## config.mk

```make
export PLATFORM = asap7
export DESIGN_NAME = fetch_unit_flat
export DESIGN_NICKNAME = d
export VERILOG_FILES = /design/src/rtl/fetch_unit_pkg.sv /design/src/rtl/fetch_unit_if.sv /design/src/rtl/fetch_hold_buf.sv /design/src/rtl/fetch_unit.sv /design/src/flat_wrapper.sv
export SDC_FILE = /design/constraint.sdc
export NUM_CORES = 1
export LEC_CHECK = 0
export BUFFER_PORTS_ARGS = -buffer_cell BUFx3_ASAP7_75t_R
export CAP_MARGIN = 20
export CORE_MARGIN = 0.5
export CORE_UTILIZATION = 31
export CORNER = BC
export CTS_CLUSTER_DIAMETER = 25
export DETAILED_ROUTE_END_ITERATION = 10
export PLACE_DENSITY = 0.59
export SLEW_MARGIN = 40
export SYNTH_ARGS = -nofsm -noshare
export SYNTH_HDL_FRONTEND = slang
export SYNTH_HIERARCHICAL = 1
export SYNTH_MINIMUM_KEEP_SIZE = 0
export SYNTH_SLANG_ARGS = --single-unit
```

## constraint.sdc

```tcl
# times in ps, capacitances in fF
create_clock -name clk -period 320 [get_ports clk]
set_input_delay 16 -clock clk [delete_from_list [all_inputs] [get_ports clk]]
set_output_delay 16 -clock clk [all_outputs]
set_load 0.5 [all_outputs]
```

## src/rtl/fetch_unit_pkg.sv

```systemverilog
// Shared definitions for the instruction fetch stage: state encoding,
// opcode field position and the two-byte opcode marker.
package fetch_unit_pkg;

  typedef enum logic [1:0] {
    FETCH = 2'd0,
    HOLD  = 2'd1,
    DRAIN = 2'd2,
    VEC   = 2'd3
  } fetch_state_e;

  localparam logic [3:0] LONG_OPC_DEFAULT = 4'hC;
  localparam int         OPC_MSB          = 7;
  localparam int         OPC_LSB          = 4;

  // True when an opcode byte announces a trailing second byte.
  function automatic logic is_long_opc(input logic [7:0] opc_byte,
                                       input logic [3:0] long_opc);
    return opc_byte[OPC_MSB:OPC_LSB] == long_opc;
  endfunction

endpackage

```

## src/rtl/fetch_unit_if.sv

```systemverilog
// Bus bundle between the fetch stage, instruction memory, decode and execute.
// master = fetch_unit side, slave = environment (memory / pipeline) side.
interface fetch_unit_if #(
  parameter int AW = 8,
  parameter int DW = 8
);
  logic          imem_req;
  logic [AW-1:0] imem_addr;
  logic          imem_valid;
  logic [DW-1:0] imem_data;
  logic          stall;
  logic          redirect;
  logic [AW-1:0] redirect_pc;
  logic [DW-1:0] ir_new;
  logic          sf1_out;
  logic          ld;
  logic [AW-1:0] pc_out;

  modport master (
    output imem_req, imem_addr, ir_new, sf1_out, ld, pc_out,
    input  imem_valid, imem_data, stall, redirect, redirect_pc
  );

  modport slave (
    input  imem_req, imem_addr, ir_new, sf1_out, ld, pc_out,
    output imem_valid, imem_data, stall, redirect, redirect_pc
  );
endinterface

```

## src/rtl/fetch_hold_buf.sv

```systemverilog
// One-entry holding register for a fetched byte and its second-byte tag,
// used while decode stalls.
module fetch_hold_buf #(
  parameter int DW = 8
) (
  input  logic          clk,
  input  logic          rst,
  input  logic          load,
  input  logic          clear,
  input  logic [DW-1:0] load_data,
  input  logic          load_sf1,
  output logic [DW-1:0] held_data,
  output logic          held_sf1
);

  // NOTE: sequential state uses non-blocking assignments so every flop
  // samples pre-edge values regardless of process ordering.
  always_ff @(posedge clk or negedge rst) begin
    if (!rst) begin
      held_data <= '0;
      held_sf1  <= 1'b0;
    end else if (clear) begin
      held_data <= '0;
      held_sf1  <= 1'b0;
    end else if (load) begin
      held_data <= load_data;
      held_sf1  <= load_sf1;
    end
  end

endmodule

```

## src/rtl/fetch_unit.sv

```systemverilog
// Instruction fetch stage: byte reads from imem, PC tracking, stall/redirect
// handling and second-byte tagging. Optional macro: FETCH_RESET_VECTOR_EN.
module fetch_unit
  import fetch_unit_pkg::*;
#(
  parameter int            AW       = 8,
  parameter int            DW       = 8,
  parameter logic [AW-1:0] RESET_PC = '0,
  parameter logic [3:0]    LONG_OPC = LONG_OPC_DEFAULT
) (
  input logic          clk,
  input logic          rst,
  fetch_unit_if.master bus
);

`ifdef FETCH_RESET_VECTOR_EN
  localparam fetch_state_e START_STATE = VEC;
`else
  localparam fetch_state_e START_STATE = FETCH;
`endif

  fetch_state_e  state, state_nxt;
  logic [AW-1:0] pc, pc_nxt;
  logic          req_q, req_nxt;
  logic          ld_q, ld_nxt;
  logic [DW-1:0] ir_q, ir_nxt;
  logic          sf1_q, sf1_nxt;
  logic          expect_second, expect_nxt;

  logic          hold_load, hold_clear;
  logic [DW-1:0] held_data;
  logic          held_sf1;

  logic          resp;
  logic          outstanding;
  logic          opc_long;

  assign resp        = req_q && bus.imem_valid;
  assign outstanding = req_q && !bus.imem_valid;
  assign opc_long    = is_long_opc(bus.imem_data[7:0], LONG_OPC);

  fetch_hold_buf #(.DW(DW)) u_hold (
    .clk       (clk),
    .rst       (rst),
    .load      (hold_load),
    .clear     (hold_clear),
    .load_data (bus.imem_data),
    .load_sf1  (expect_second),
    .held_data (held_data),
    .held_sf1  (held_sf1)
  );

  // NOTE: every always_comb output gets a default first, so no path
  // leaves a signal unassigned and no latch is inferred.
  always_comb begin
    state_nxt  = state;
    pc_nxt     = pc;
    ld_nxt     = 1'b0;
    ir_nxt     = ir_q;
    sf1_nxt    = sf1_q;
    expect_nxt = expect_second;
    hold_load  = 1'b0;
    hold_clear = 1'b0;

    if (bus.redirect) begin
      pc_nxt     = bus.redirect_pc;
      hold_clear = 1'b1;
      expect_nxt = 1'b0;
      if (state == DRAIN) begin
        state_nxt = bus.imem_valid ? FETCH : DRAIN;
      end else begin
        // A request already in flight cannot be withdrawn; its reply must be dropped.
        state_nxt = outstanding ? DRAIN : FETCH;
      end
    end else begin
      case (state)
        FETCH: begin
          if (resp) begin
            pc_nxt     = pc + AW'(1);
            expect_nxt = expect_second ? 1'b0 : opc_long;
            if (bus.stall) begin
              hold_load = 1'b1;
              state_nxt = HOLD;
            end else begin
              ld_nxt  = 1'b1;
              ir_nxt  = bus.imem_data;
              sf1_nxt = expect_second;
            end
          end
        end
        HOLD: begin
          if (!bus.stall) begin
            ld_nxt     = 1'b1;
            ir_nxt     = held_data;
            sf1_nxt    = held_sf1;
            hold_clear = 1'b1;
            state_nxt  = FETCH;
          end
        end
        DRAIN: begin
          if (bus.imem_valid) state_nxt = FETCH;
        end
`ifdef FETCH_RESET_VECTOR_EN
        VEC: begin
          if (resp) begin
            pc_nxt    = AW'(bus.imem_data);
            state_nxt = FETCH;
          end
        end
`endif
        default: state_nxt = FETCH;
      endcase
    end

    req_nxt = (state_nxt == FETCH) || (state_nxt == VEC);
  end

  // imem_req is registered so it reads 0 during reset and rises one cycle after release.
  always_ff @(posedge clk or negedge rst) begin
    if (!rst) begin
      state         <= START_STATE;
      pc            <= RESET_PC;
      req_q         <= 1'b0;
      ld_q          <= 1'b0;
      ir_q          <= '0;
      sf1_q         <= 1'b0;
      expect_second <= 1'b0;
    end else begin
      state         <= state_nxt;
      pc            <= pc_nxt;
      req_q         <= req_nxt;
      ld_q          <= ld_nxt;
      ir_q          <= ir_nxt;
      sf1_q         <= sf1_nxt;
      expect_second <= expect_nxt;
    end
  end

  assign bus.imem_req  = req_q;
  assign bus.imem_addr = pc;
  assign bus.ld        = ld_q;
  assign bus.ir_new    = ir_q;
  assign bus.sf1_out   = sf1_q;
  assign bus.pc_out    = pc;

endmodule

```

## src/flat_wrapper.sv

```systemverilog
// flat-port wrapper written by rule: the top's interface ports become plain ports
module fetch_unit_flat import fetch_unit_pkg::*;
#(
  parameter int            AW       = 8,
  parameter int            DW       = 8,
  parameter logic [AW-1:0] RESET_PC = '0,
  parameter logic [3:0]    LONG_OPC = LONG_OPC_DEFAULT
)
  (clk, rst, bus_imem_req, bus_imem_addr, bus_ir_new, bus_sf1_out, bus_ld, bus_pc_out, bus_imem_valid, bus_imem_data, bus_stall, bus_redirect, bus_redirect_pc);
  fetch_unit_if #(.AW(AW), .DW(DW)) bus_i ();
  input logic clk;
  input logic rst;
  output wire logic [$bits(bus_i.imem_req)-1:0] bus_imem_req;
  output wire logic [$bits(bus_i.imem_addr)-1:0] bus_imem_addr;
  output wire logic [$bits(bus_i.ir_new)-1:0] bus_ir_new;
  output wire logic [$bits(bus_i.sf1_out)-1:0] bus_sf1_out;
  output wire logic [$bits(bus_i.ld)-1:0] bus_ld;
  output wire logic [$bits(bus_i.pc_out)-1:0] bus_pc_out;
  input wire logic [$bits(bus_i.imem_valid)-1:0] bus_imem_valid;
  input wire logic [$bits(bus_i.imem_data)-1:0] bus_imem_data;
  input wire logic [$bits(bus_i.stall)-1:0] bus_stall;
  input wire logic [$bits(bus_i.redirect)-1:0] bus_redirect;
  input wire logic [$bits(bus_i.redirect_pc)-1:0] bus_redirect_pc;
  assign bus_imem_req = bus_i.imem_req;
  assign bus_imem_addr = bus_i.imem_addr;
  assign bus_ir_new = bus_i.ir_new;
  assign bus_sf1_out = bus_i.sf1_out;
  assign bus_ld = bus_i.ld;
  assign bus_pc_out = bus_i.pc_out;
  assign bus_i.imem_valid = bus_imem_valid;
  assign bus_i.imem_data = bus_imem_data;
  assign bus_i.stall = bus_stall;
  assign bus_i.redirect = bus_redirect;
  assign bus_i.redirect_pc = bus_redirect_pc;
  fetch_unit #(.AW(AW), .DW(DW), .RESET_PC(RESET_PC), .LONG_OPC(LONG_OPC)) u_core (.clk(clk), .rst(rst), .bus(bus_i));
endmodule
```

==> Yosys cells after proc, flatten, opt, wreduce, memory -nomap -nowiden <==
Index checks and enable logic that the tools add are counted.
{ "totals": {"word_cells": 68, "input_bits": 21, "register_bits": 31} }
{ "classes": {"bitwise": 1, "eq_ne": 7, "n_mux": 38, "add_sub_neg": 1, "n_reduce_logical": 12} }
{ "ops": {"columns": ["op", "n"], "rows": [
  ["$mux W8", 8],
  ["$mux W1", 18],
  ["$mux W2", 8],
  ["$pmux W8 S2", 1],
  ["$add A8 B1 Y8 const B", 1],
  ["$reduce_bool A2 Y1", 4],
  ["$pmux W2 S3", 1],
  ["$reduce_and A5 Y1", 1],
  ["$eq A2 B2 Y1 const B", 2],
  ["$eq A4 B4 Y1 const B", 1],
  ["$logic_not A2 Y1", 2],
  ["$ne A2 B2 Y1 const B", 2],
  ["$pmux W1 S2", 2],
  ["$eq A2 B1 Y1 const B", 1],
  ["$logic_and A1 B1 Y1", 2],
  ["$ne A2 B1 Y1 const B", 1],
  ["$reduce_and A2 Y1", 1],
  ["$logic_not A1 Y1", 1],
  ["$logic_or A1 B1 Y1", 1],
  ["$not A1 Y1", 1]
]} }

==> Longest topological paths before layout <==
Gate-level depths: netlist (run 1).
{ "logic_depth": {"ltp_word": 7, "ltp_mapped": 8} }

==> Cells and area by module <==
The synthesis (run 1) kept the hierarchy.
{ "by_module_without_submodules": {"columns": ["mod", "area_each_um2", "seq_area_each_um2", "cells_each", "instances"], "rows": [
  ["fetch_unit", 19.770, 8.340, 151, 1],
  ["fetch_hold_buf", 7.188, 3.412, 49, 1]
]} }

==> Worst setup path after synthesis (run 1) <==
OpenSTA, ideal clock, no wires.
{ "synth_path": {"path_kind": "reg2reg", "startpoint": "register u_core.state[0]", "endpoint": "register u_core.u_hold.held_data[3]", "slack_ps": 130.6, "path_stages_with_launch": 9, "period_less_slack_ps": 189.4, "path_buffers": 3, "arrival_ps": 174.1, "t_required_ps": 304.6, "path_cell_list": "DFFASRHQNx1 -> NAND2x1 -> OR3x1 -> BUFx2 -> NOR2x1 -> BUFx6f -> BUFx12f -> OR2x2 -> AOI21x1"} }
{ "synth_between": {"elab_chain_cells": 4, "elab_cells_between_ends": 8, "classes_between": "eq/ne: 1; mux: 5; reduce/logical: 2"} }
{ "synth_lines": {"columns": ["item", "line_no", "rtl"], "rows": [
  ["from (decl)", "fetch_unit.sv:22", "fetch_state_e state, state_nxt;"],
  ["from (signal assigned)", "fetch_unit.sv:129", "state <= state_nxt;"],
  ["$logic_not A2 Y1", "fetch_unit.sv:76", "case (state)"],
  ["$mux W1", "fetch_unit.sv:76", null],
  ["$mux W1", "fetch_unit.sv:65", "if (bus.redirect) begin"],
  ["net u_core.hold_load", "fetch_unit.sv:30", "logic hold_load, hold_clear;"],
  ["$reduce_bool A2 Y1 (no source line)", null, null],
  ["to (signal assigned)", "fetch_hold_buf.sv:26", "held_data <= load_data;"],
  ["to (decl)", "fetch_hold_buf.sv:12", "output logic [DW-1:0] held_data,"]
]} }
The timed path passes the listed nets, and every way through them passes these cells.
A chain may end at the register's enable or synchronous reset.

==> Worst setup path in the final report (run 1) <==
{ "layout_path": {"startpoint": "register u_core.state[0]", "endpoint": "register u_core.u_hold.held_data[0]"} }
The elaborated chain is that of the path after synthesis.

==> results list, run 1 <==
* Result of the run: complete, no violations
- Per-instance average area after synthesis: 0.135 um^2
- Number of cells produced by synthesis: 200
- Counting the buffers created by CTS gives 5.
- For this configuration, the core starts out at a cell density of roughly a third.
- The first detailed-routing pass ran for 3 iterations.
* Boundary pin count: 48
- CTS Sinks: 31
* Area contributors post-synth: DFFASRHQNx1_ASAP7_75t_R 44%, INVx1_ASAP7_75t_R 5.8%, AOI21x1_ASAP7_75t_R 5.2%
- RSZ-0062 raised after global routing: no
- TritonCTS built the clock tree.
- Leakage power figure: around 18 nW
- Post-layout nets: about 300
- Number of fill cells: 477
- Via total after detailed routing: roughly 2,000
- The area growth from synthesis to layout is 30.3%.
- Post-synthesis async set-or-reset flop share: between 90% and 100%
* Routability cong.: approximately 0.54
* Post-route design area: about 35 um^2
- After legalization and detailed placement, the total HPWL measured between 300 and 400 um.
- In this run the tightest slew margin relative to its limit is 65.3%.
- Number of port buffers: between 40 and 50
- Post-CTS repair changed the size of 0 cells.
- Design Power: around 390 uW
* FP Rows: 34
- Register-to-register setup slack: between 70 and 80 ps
* Endpoint class of the critical path: register
* Routed wire length on M3: between 200 and 250 um
- Number of setup violations in the final report: 0
* Global-route wire length before repair: ~830 um
- Final worst hold slack: about 2.8 ps
- After routing, the total negative slack on setup checks comes to 0 ps.
- Fraction of final layout cells with drive strength greater than 1: 39.2%
* Detailed-route vias per instance: about 5.7
* Worst clock skew on the final layout: 2.38 ps
- Clock-pin slew was measured on the worst setup and hold paths at 20 ps.
- Yosys top cell area share: 43.6%
* Highest Clock Rate: 4020 MHz
- Root cell of the clock tree: BUFx2_ASAP7_75t_R
* Highest net fanout along the worst path: 18
* Power density over cell area: approximately 11,000 mW/mm^2
* Total standard cell area after synthesis: 27.0 um^2
* Post-synthesis cell type with the largest combined area: DFFASRHQNx1_ASAP7_75t_R
- Of the synthesized area, sequential elements account for 43.6%.
- WP data arrival: about 270 ps
* Number of antenna diodes: 0
- Final number of hold-violating endpoints: 0
- Crit path time final: 249 ps
* H-Tree Depth: 2
- No sink is reached through more buffers than the 2 on the longest clock path.
* Total global routing track utilization: under 10%
- The worst path uses 77.7% of the clock period.
- Area after DPL: between 30 and 40 um^2
- The die covers ~110 um^2.
- Yosys warnings: 34
- The critical path in this run is classified as register to register.
- Via count of the first global-routing pass: ~1,900
* Critical path launch point type: register
- The first routing iteration left a little over 60 violations.
- DRC violation count after routing: 0
- Maximum Capacitance Violations: 0
* Wire length on M4: around 31 um
- Core footprint: approximately 85 um^2
- Total congestion overflow: 0
- The worst-case IR drop observed on VDD is about 2.3 mV.
- In the synthesized netlist, the cells that appear most often are 36 x INVx1_ASAP7_75t_R, 31 x DFFASRHQNx1_ASAP7_75t_R, 16 x BUFx2_ASAP7_75t_R.
- Seq cells post-synth: 31
- Once detail routing completed, the nets flagged for antenna violations numbered 0.
- DIE WIDTH: between 10 and 15 um
- The count of final max-slew check failures is 0.
- Data on the critical path is required at its endpoint by 343 ps.
- In this run, distinct cell masters in the synthesized netlist total 26.
* Die Height: between 10 and 15 um
* Maximum number of pins on one net before global-route repair: 32
- The final layout contains routed wiring with a total length of between 400 and 500 um.
- Leading cell type by number of instances after synthesis: INVx1_ASAP7_75t_R
- Pin slew with the least headroom to its limit: about 110 ps
- The most used flip-flop cell after synthesis is DFFASRHQNx1_ASAP7_75t_R.
- In the final routing, the length of wire on M2 measures 194 um.
- Class of the tightest hold or removal check: primary input to register
* Clock network latency to the later pin of the worst-skew pair: ~36 ps
- After detailed routing, the average wire length per cell comes to 1.38 um.
-- logic make-up (layout without fill, tap and decap cells) --
kind of cell	Yosys count	in the layout	share of synthesized area, %
other	2	31	0.324
and+or+nand+nor	55	55	19.4
xor gates and xnor gates	5	5	2.97
buffers and inverters	54	113	11.7
AOI/OAI and AO/OA	53	53	22.0
DFF	31	31	43.6
-- sequential cells by signal, summed over array words and instances, names as in the netlist --
register,flops
u_core/state,2
u_core/expect_second,1
u_core/bus.imem_req,1
u_core/u_hold/held_data,8
u_core/bus.sf1_out,1
u_core/bus.ld,1
u_core/u_hold/held_sf1,1
u_core/bus.ir_new,8
u_core/bus.imem_addr,8
-- per-stage QoR --
step	utilization [%]	std cells	setup WS, ps
floorplan	-	229	131
global placement	38.8	328	80.2
detailed placement	38.8	328	76.3
CTS	41.4	356	73.5
global route	41.4	356	63.8
finish	41.4	356	71.2
-- what timing repair did --
item	in CTS	in global routing
hold buffers	20	0
hold endpoints to repair	49	0
setup buffers	0	0
-- worst max-delay path, stage by stage, from the launching register on --
cell                     delay, ps
DFFASRHQNx1_ASAP7_75t_R         41
BUFx3_ASAP7_75t_R               22
NAND2x1_ASAP7_75t_R             17
OR3x1_ASAP7_75t_R               38
NOR2x1_ASAP7_75t_R              58
OR2x4_ASAP7_75t_R               43
AOI21x1_ASAP7_75t_R              9
-- power by group --
| group | switching [mW] | total, mW | internal, mW |
|---|---|---|---|
| logic | 0.0568 | 0.136 | 0.0790 |
| registers | 0.0115 | 0.152 | 0.140 |
| clock network | 0.0484 | 0.0983 | 0.0499 |
-- area by class of cell --
cell class	count	area, um^2	area share (%)
multi-input cells	113	12.0	34.1
clock buffers	8	0.744	2.12
repair buffers	69	5.74	16.4
inverters	36	1.57	4.48
well taps	68	1.98	5.65
tie cells	31	1.36	3.86
flip-flops and latches	31	11.8	33.5
-- path summary, 6_finish.rpt --
kind,from,end,cells after the start
max,u_core/state[0],u_core/u_hold/held_data[0],6
min,bus_imem_valid,u_core/state[1],3
max reg2reg,u_core/state[0],u_core/u_hold/held_data[0],6
min reg2reg,u_core/bus.ir_new[7],u_core/bus.ir_new[7],2
max in group asynchronous,rst,u_core/bus.imem_req,3
min in group asynchronous,rst,u_core/bus.imem_addr[5],3
-- placed cells by master (no fill, tap or decap), types with 2 or more instances in the layout --
cell type                count
OR3x1_ASAP7_75t_R           10
AND2x2_ASAP7_75t_R           8
DFFASRHQNx1_ASAP7_75t_R     31
AO21x1_ASAP7_75t_R          15
OAI21x1_ASAP7_75t_R          3
TIEHIx1_ASAP7_75t_R         31
OA21x2_ASAP7_75t_R           9
OR5x1_ASAP7_75t_R            2
BUFx2_ASAP7_75t_R           27
AOI21x1_ASAP7_75t_R         12
NAND2x1_ASAP7_75t_R         13
AO22x1_ASAP7_75t_R           2
AND5x1_ASAP7_75t_R           2
XNOR2x2_ASAP7_75t_R          5
AO221x1_ASAP7_75t_R          9
OA211x2_ASAP7_75t_R          2
OR4x1_ASAP7_75t_R            4
OR2x4_ASAP7_75t_R            8
OR2x2_ASAP7_75t_R            3
NOR2x1_ASAP7_75t_R           3
BUFx3_ASAP7_75t_R           49
INVx1_ASAP7_75t_R           36
-- layer usage --
layer | share of wire (%) | up-vias | global-route usage [%]
M5 | 5.1 | 0 | 2.49
M4 | 6.3 | 46 | 1.50
M1 | - | 797 | -
M2 | 40 | 1073 | 13.2
M3 | 49 | 103 | 11.4
M7 | 0 | - | 0
M6 | 0 | 0 | 0
No activity file was read; power rests on OpenSTA's default activity.
==> inputs of run 2 (changes only) <==
==> constraint.sdc (replaced) <==
# times in ps, capacitances in fF
create_clock -name clk -period 250 [get_ports clk]
set_input_delay 12.5 -clock clk [delete_from_list [all_inputs] [get_ports clk]]
set_output_delay 12.5 -clock clk [all_outputs]
set_load 0.5 [all_outputs]
==> run 2 against run 1 <==
Effect of this change:
- non-clock buffer count grew 8
- clock power grew 34%
- clock skew grew 0.84 ps
- utilization grew 0.77 points
- wire length grew 1.6%
- maximum frequency grew 24%
- sequential power grew 29%
- sequential share of layout area shrank 0.61 points
==> results list, run 2 (synthesis results as in run 1) <==
* Result of the run: complete, no violations
- After clock tree synthesis, the setup repair step added 0 buffers.
- DIE WIDTH: between 10 and 15 um
* Worst clock skew on the final layout: between 3 and 4 ps
- Req. time, crit path: 273 ps
- Global-route wire length before repair: approximately 840 um
- In this run the cell area measured after placement is about 33 um^2.
* Initial Utilization: a little under a third
- Pins over their slew limit: 0
- Core footprint: between 80 and 90 um^2
- Top library cells by usage in the layout, fill and taps aside: 51 x BUFx3_ASAP7_75t_R, 36 x INVx1_ASAP7_75t_R, 32 x BUFx2_ASAP7_75t_R
- Worst vdd rail ir drop: 3.11 mV
* Critical path class: register to register
* Highest net fanout along the worst path: 18
- DRC violation count after routing: 0
* Design Power: between 500 and 600 uW
* Die ar.: 107 um^2
- Highest Clock Rate: ~5000 MHz
- Number of search-and-repair iterations in the first detailed-routing pass: 4
- Power density over cell area: 14,100 mW/mm^2
- CTS tree: done
* Slew Limit Headroom: between 60% and 70%
* Via total after detailed routing: 2,068
* Number of antenna diodes: 0
- The H-tree generated during clock tree synthesis spans 2 levels.
- For the worst-skew pair, the clock arrives at the later sink with an insertion delay of between 30 and 40 ps.
* Total global routing track utilization: 5.96%
- Number of port buffers: 47
- The final hold violation count is 0.
* Layout Area Growth over Synthesis: 32.7%
- Final Routed Wirelength: between 400 and 500 um
- Min setup slack post-route: a little under 50 ps
* Post-detailed-route count of antenna-violating nets: 0
- The multi-input combinational cells in the finished layout cover a total of 12.0 um^2.
- Die Height: a little over 10 um
* Most frequent standard cell in the layout excluding fill and tap cells: BUFx3_ASAP7_75t_R
- After global routing the overflow that remains totals 0.
- Number of DRC markers after the initial detailed-route iteration: between 50 and 60
- STA classifies the critical path startpoint as a register.
- Detailed-route vias per instance: 5.68
- CTS Sinks: 31
- For this run, the post-layout net count is between 300 and 400.
* Via count of the first global-routing pass: about 2,000
- Leakage power figure: around 18 nW
- Maximum buffer depth of the clock tree: 2
- Number of fill cells: 482
- Area taken by flip-flops and latches: roughly 12 um^2
- Root cell of the clock tree: BUFx2_ASAP7_75t_R
- After legalization and detailed placement, the total HPWL measured about 390 um.
* RSZ-0062 raised after global routing: no
- After layout, the minimum clock period comes to 201 ps.
- Accumulated negative setup slack: 0 ps
- After clock tree synthesis, the clock-pin slew on the worst setup and hold paths is around 23 ps.
* Maximum Capacitance Violations: 0
- Number of setup violations in the final report: 0
* Post-route clock period utilization: 80.3%
- Routability cong.: 0.525
- The worst hold path belongs to the class primary input to register.
- Boundary pin count: 48
- Endpoint class of the critical path: register
* DP Worst Slack: 54.2 ps
- The floorplan has 34 rows.
* Fraction of final layout cells with drive strength greater than 1: about two fifths
- Pin slew with the least headroom to its limit: between 100 and 150 ps
* WP data arrival: 224 ps
* CTS buffer count: 5
- Post-route design area: ~36 um^2
- Dividing the detail-routed wire length by the instance count gives 1.37 um.
* Maximum number of pins on one net before global-route repair: 32
-- run 2: cell types whose count changed in the layout (fill, tap and decap cells not counted) --
cell,delta
BUFx3_ASAP7_75t_R,+2
BUFx2_ASAP7_75t_R,+5
BUFx12_ASAP7_75t_R,-1
BUFx8_ASAP7_75t_R,+2
-- run 2: path summary, 6_finish.rpt --
path | slack, ps | startpoint | depth (start not counted) | end
max | 49 | u_core/state[0] | 5 | u_core/u_hold/held_data[1]
min | 1 | bus_imem_data[2] | 4 | u_core/u_hold/held_data[2]
max reg2reg | 49 | u_core/state[0] | 5 | u_core/u_hold/held_data[1]
min reg2reg | 50 | u_core/bus.sf1_out | 2 | u_core/bus.sf1_out
max in group asynchronous | 215 | rst | 3 | u_core/bus.ir_new[5]
min in group asynchronous | 9 | rst | 3 | u_core/bus.imem_addr[6]
-- run 2: repair_timing --
item                      4_1_cts  5_1_grt
gates resized for setup         0        0
hold endpoints to repair       50        3
hold buffers                   23        3
-- run 2: cell type report --
type	instances	area share, %
Tie cell	31	3.79
Tap cell	68	5.54
Timing Repair Buffer	77	17.8
Inverter	36	4.40
Sequential cell	31	32.8
Clock buffer	8	2.20
Multi-Input combinational cell	113	33.5
-- run 2: stage by stage --
step	hold slack (ps)	cells	utilization [%]
after CTS	0.176	361	42.0
after floorplan	-4.40	229	-
after global placement	22.4	330	39.0
after detailed placement	22.4	330	39.0
final	1.27	364	42.2
after global routing	0.205	364	42.2
-- run 2: power breakdown --
part / switching [mW] / leakage [nW] / internal [mW] / total, mW
Clock: 0.0638 / 0.565 / 0.0677 / 0.132
Combinational: 0.0731 / 14.1 / 0.104 / 0.177
Sequential: 0.0158 / 3.48 / 0.180 / 0.196
-- run 2: metal layers --
metal	wire length, um	vias to the layer above	GRT usage [%]
M7	0	-	0
M6	0	0	0
M5	25	0	2.68
M4	30	43	1.46
M3	245	104	11.6
M2	197	1108	13.4
M1	-	813	-
-- run 2: worst max-delay path: stages, from the launching register on --
cell and delay, ps:
DFFASRHQNx1_ASAP7_75t_R 50, NAND2x1_ASAP7_75t_R 18, OR3x1_ASAP7_75t_R 18, NOR2x1_ASAP7_75t_R 45, OR2x4_ASAP7_75t_R 42, AOI21x1_ASAP7_75t_R 9
==> inputs of run 3 (changes only) <==
==> constraint.sdc (replaced) <==
# times in ps, capacitances in fF
create_clock -name clk -period 210 [get_ports clk]
set_input_delay 10.5 -clock clk [delete_from_list [all_inputs] [get_ports clk]]
set_output_delay 10.5 -clock clk [all_outputs]
set_load 0.5 [all_outputs]
==> run 3 against run 2 <==
Effect of this change:
- hold slack worse by 0.18 ps
- register-to-register slack got worse by 34 ps
- combinational power grew 22%
- power up 21%
- flip-flop and latch count did not move
- maximum frequency increased by 3.2%
- first-iteration DRC count is 21% lower
- sequential power is 18% higher
- clock-buffer cell count decreased by 1
- largest cell class unchanged
- largest power group unchanged
==> results list, run 3 (synthesis results as in run 1) <==
- Worst-path clk slew: around 21 ps
- Layout Area Growth over Synthesis: 34.2%
- In this design, the largest share of critical-path delay is due to compound AO/OA/AOI/OAI gates.
- Routed len/inst: around 1.4 um
* CTS Sinks: 31
- The floorplan step set the die height to 10.3 um.
* Buffers & Inverters on Critical Path: 2
- FP Rows: 34
- In this run, CTS created clock tree buffers numbering 5.
- Clock network latency to the later pin of the worst-skew pair: approximately 36 ps
- The pre-antenna-repair detailed-routing pass consisted of 3 iterations.
* DRC violation count after routing: 0
* Critical path launch point type: register
- Global-route wire length before repair: just under 900 um
- Measured on the finished design, the core utilization comes to between 40 and 50%.
* HPWL after detailed placement: about 400 um
- Result of the run: complete, no violations
- Post-route clock period utilization: between 90 and 100%
* Accumulated negative setup slack: 0 ps
- Pin slew with the least headroom to its limit: about 110 ps
- Highest Clock Rate: 5140 MHz
- 0 antenna diodes ended up in the layout.
- Root cell of the clock tree: BUFx2_ASAP7_75t_R
- Final number of hold-violating endpoints: 0
* Worst clock skew on the final layout: around 2.4 ps
* Via total after detailed routing: about 2,100
* Endpoint class of the critical path: register
- The library cell used most frequently in the layout, excluding fill and tap cells, is BUFx3_ASAP7_75t_R.
* Power density over cell area: 16,800 mW/mm^2
* H-Tree Depth: 2
- On the worst path, the slowest cell contributes a delay of 51 ps.
- Maximum number of pins on one net before global-route repair: 32
- Number of port buffers: between 40 and 50
- WP data arrival: between 200 and 250 ps
- The floorplan step defined a die boundary enclosing 107 um^2.
* Core footprint: ~85 um^2
- Number of fill cells: 463
- Pins over their slew limit: 0
- In the final design database the tool counted about 320 nets.
- At the end of routability-driven placement, the weighted congestion stood at 0.524.
- CTS tree: done
* Number of setup violations in the final report: 0
- In the layout the commonest cells are 54 x BUFx3_ASAP7_75t_R, 36 x INVx1_ASAP7_75t_R, 33 x BUFx2_ASAP7_75t_R.
- The via count of the first global-routing pass came to approximately 2,000.
* Class of the tightest hold or removal check: primary input to register
- Across all hold checks on the routed design, the worst slack comes to 1.08 ps.
- Crit path time final: 195 ps
- The worst-case IR drop observed on VDD is 3.57 mV.
- Fraction of final layout cells with drive strength greater than 1: a little over two fifths
* Number of DRC markers after the initial detailed-route iteration: 42
- After global routing the overflow that remains totals 0.
* Critical path class: register to register
- Crit-path cells: BUFx3 -> INVx1 -> NAND2x1 -> OAI21x1 -> AOI21x1
* RSZ-0062 raised after global routing: no
- During I/O placement, the number of pins put on the boundary was 48.
- CP max-delay cell: DFFASRHQNx1_ASAP7_75t_R
- The tool flagged a number of max-cap violations equal to 0.
* Total global routing track utilization: 6.24%
- Headroom to the max-slew limit came out at approximately two thirds.
* Maximum buffer depth of the clock tree: 2
- Detailed-route vias per instance: between 5 and 6
* Final Routed Wirelength: approximately 530 um
- Req. time, crit path: between 200 and 250 ps
- Post-detailed-route count of antenna-violating nets: 0
- Measured along the x axis, the die boundary spans ~10 um.
- For this configuration, the core starts out at a cell density of between 30% and 40%.
- Of all nets on the critical path, the largest fanout is 12.
- Leakage power figure: roughly 19 nW
-- run 3: final timing paths --
| kind | start | end | slack [ps] | cells past startpoint |
|---|---|---|---|---|
| setup / recovery | u_core/state[0] | u_core/u_hold/held_data[6] | 15 | 5 |
| hold / removal | bus_imem_data[4] | u_core/u_hold/held_data[4] | 1 | 4 |
| setup reg to reg | u_core/state[0] | u_core/u_hold/held_data[6] | 15 | 5 |
| hold reg to reg | u_core/bus.ir_new[7] | u_core/bus.ir_new[7] | 50 | 2 |
| max in group asynchronous | rst | u_core/bus.ld | 176 | 3 |
| min in group asynchronous | rst | u_core/bus.imem_addr[5] | 7 | 3 |
-- run 3: repair_timing --
action / 4_1_cts / 5_1_grt
endpoints found under the setup margin: 0 / 0
endpoints found under the hold margin: 51 / 0
setup buffers: 0 / 0
hold buffers: 28 / 0
gates resized for setup: 0 / 0
-- run 3: cell type report --
cell class | count | area, um^2 | area share [%]
multi-input cells | 113 | 12.0 | 33.1
flip-flops and latches | 31 | 11.8 | 32.5
well taps | 68 | 1.98 | 5.48
repair buffers | 82 | 6.77 | 18.7
clock buffers | 7 | 0.773 | 2.14
tie cells | 31 | 1.36 | 3.75
inverters | 36 | 1.57 | 4.35
-- run 3: tightest hold or removal path: cells and delay by family --
kind | cells | cell delay, ps
AO/OA/AOI/OAI | 1 | 8
buffers and inverters | 2 | 24
AND/OR/NAND/NOR | 1 | 9
-- run 3: layer usage --
layer | GRT usage [%] | wire, um | up-vias
M6 | 0 | 0 | 0
M5 | 2.45 | 24 | 0
M1 | - | - | 822
M2 | 14.1 | 211 | 1132
M3 | 12.5 | 266 | 98
M4 | 1.39 | 25 | 43
M7 | 0 | 0 | -
-- run 3: through the flow --
step | std cells | power (mW) | cell area [um^2] | worst slack [ps]
6_report | 368 | 0.608 | 36.2 | 15.4
5_1_grt | 368 | 0.628 | 36.2 | 8.08
4_1_cts | 368 | 0.611 | 36.2 | 15.6
3_5_place_dp | 333 | 0.442 | 33.4 | 18.8
3_3_place_gp | 333 | 0.441 | 33.4 | 21.6
2_1_floorplan | 229 | 0.363 | 28.2 | 20.6
-- run 3: power breakdown --
group / internal (mW) / switching [mW]
Combinational: 0.126 / 0.0900
Sequential: 0.214 / 0.0173
Clock: 0.0854 / 0.0748
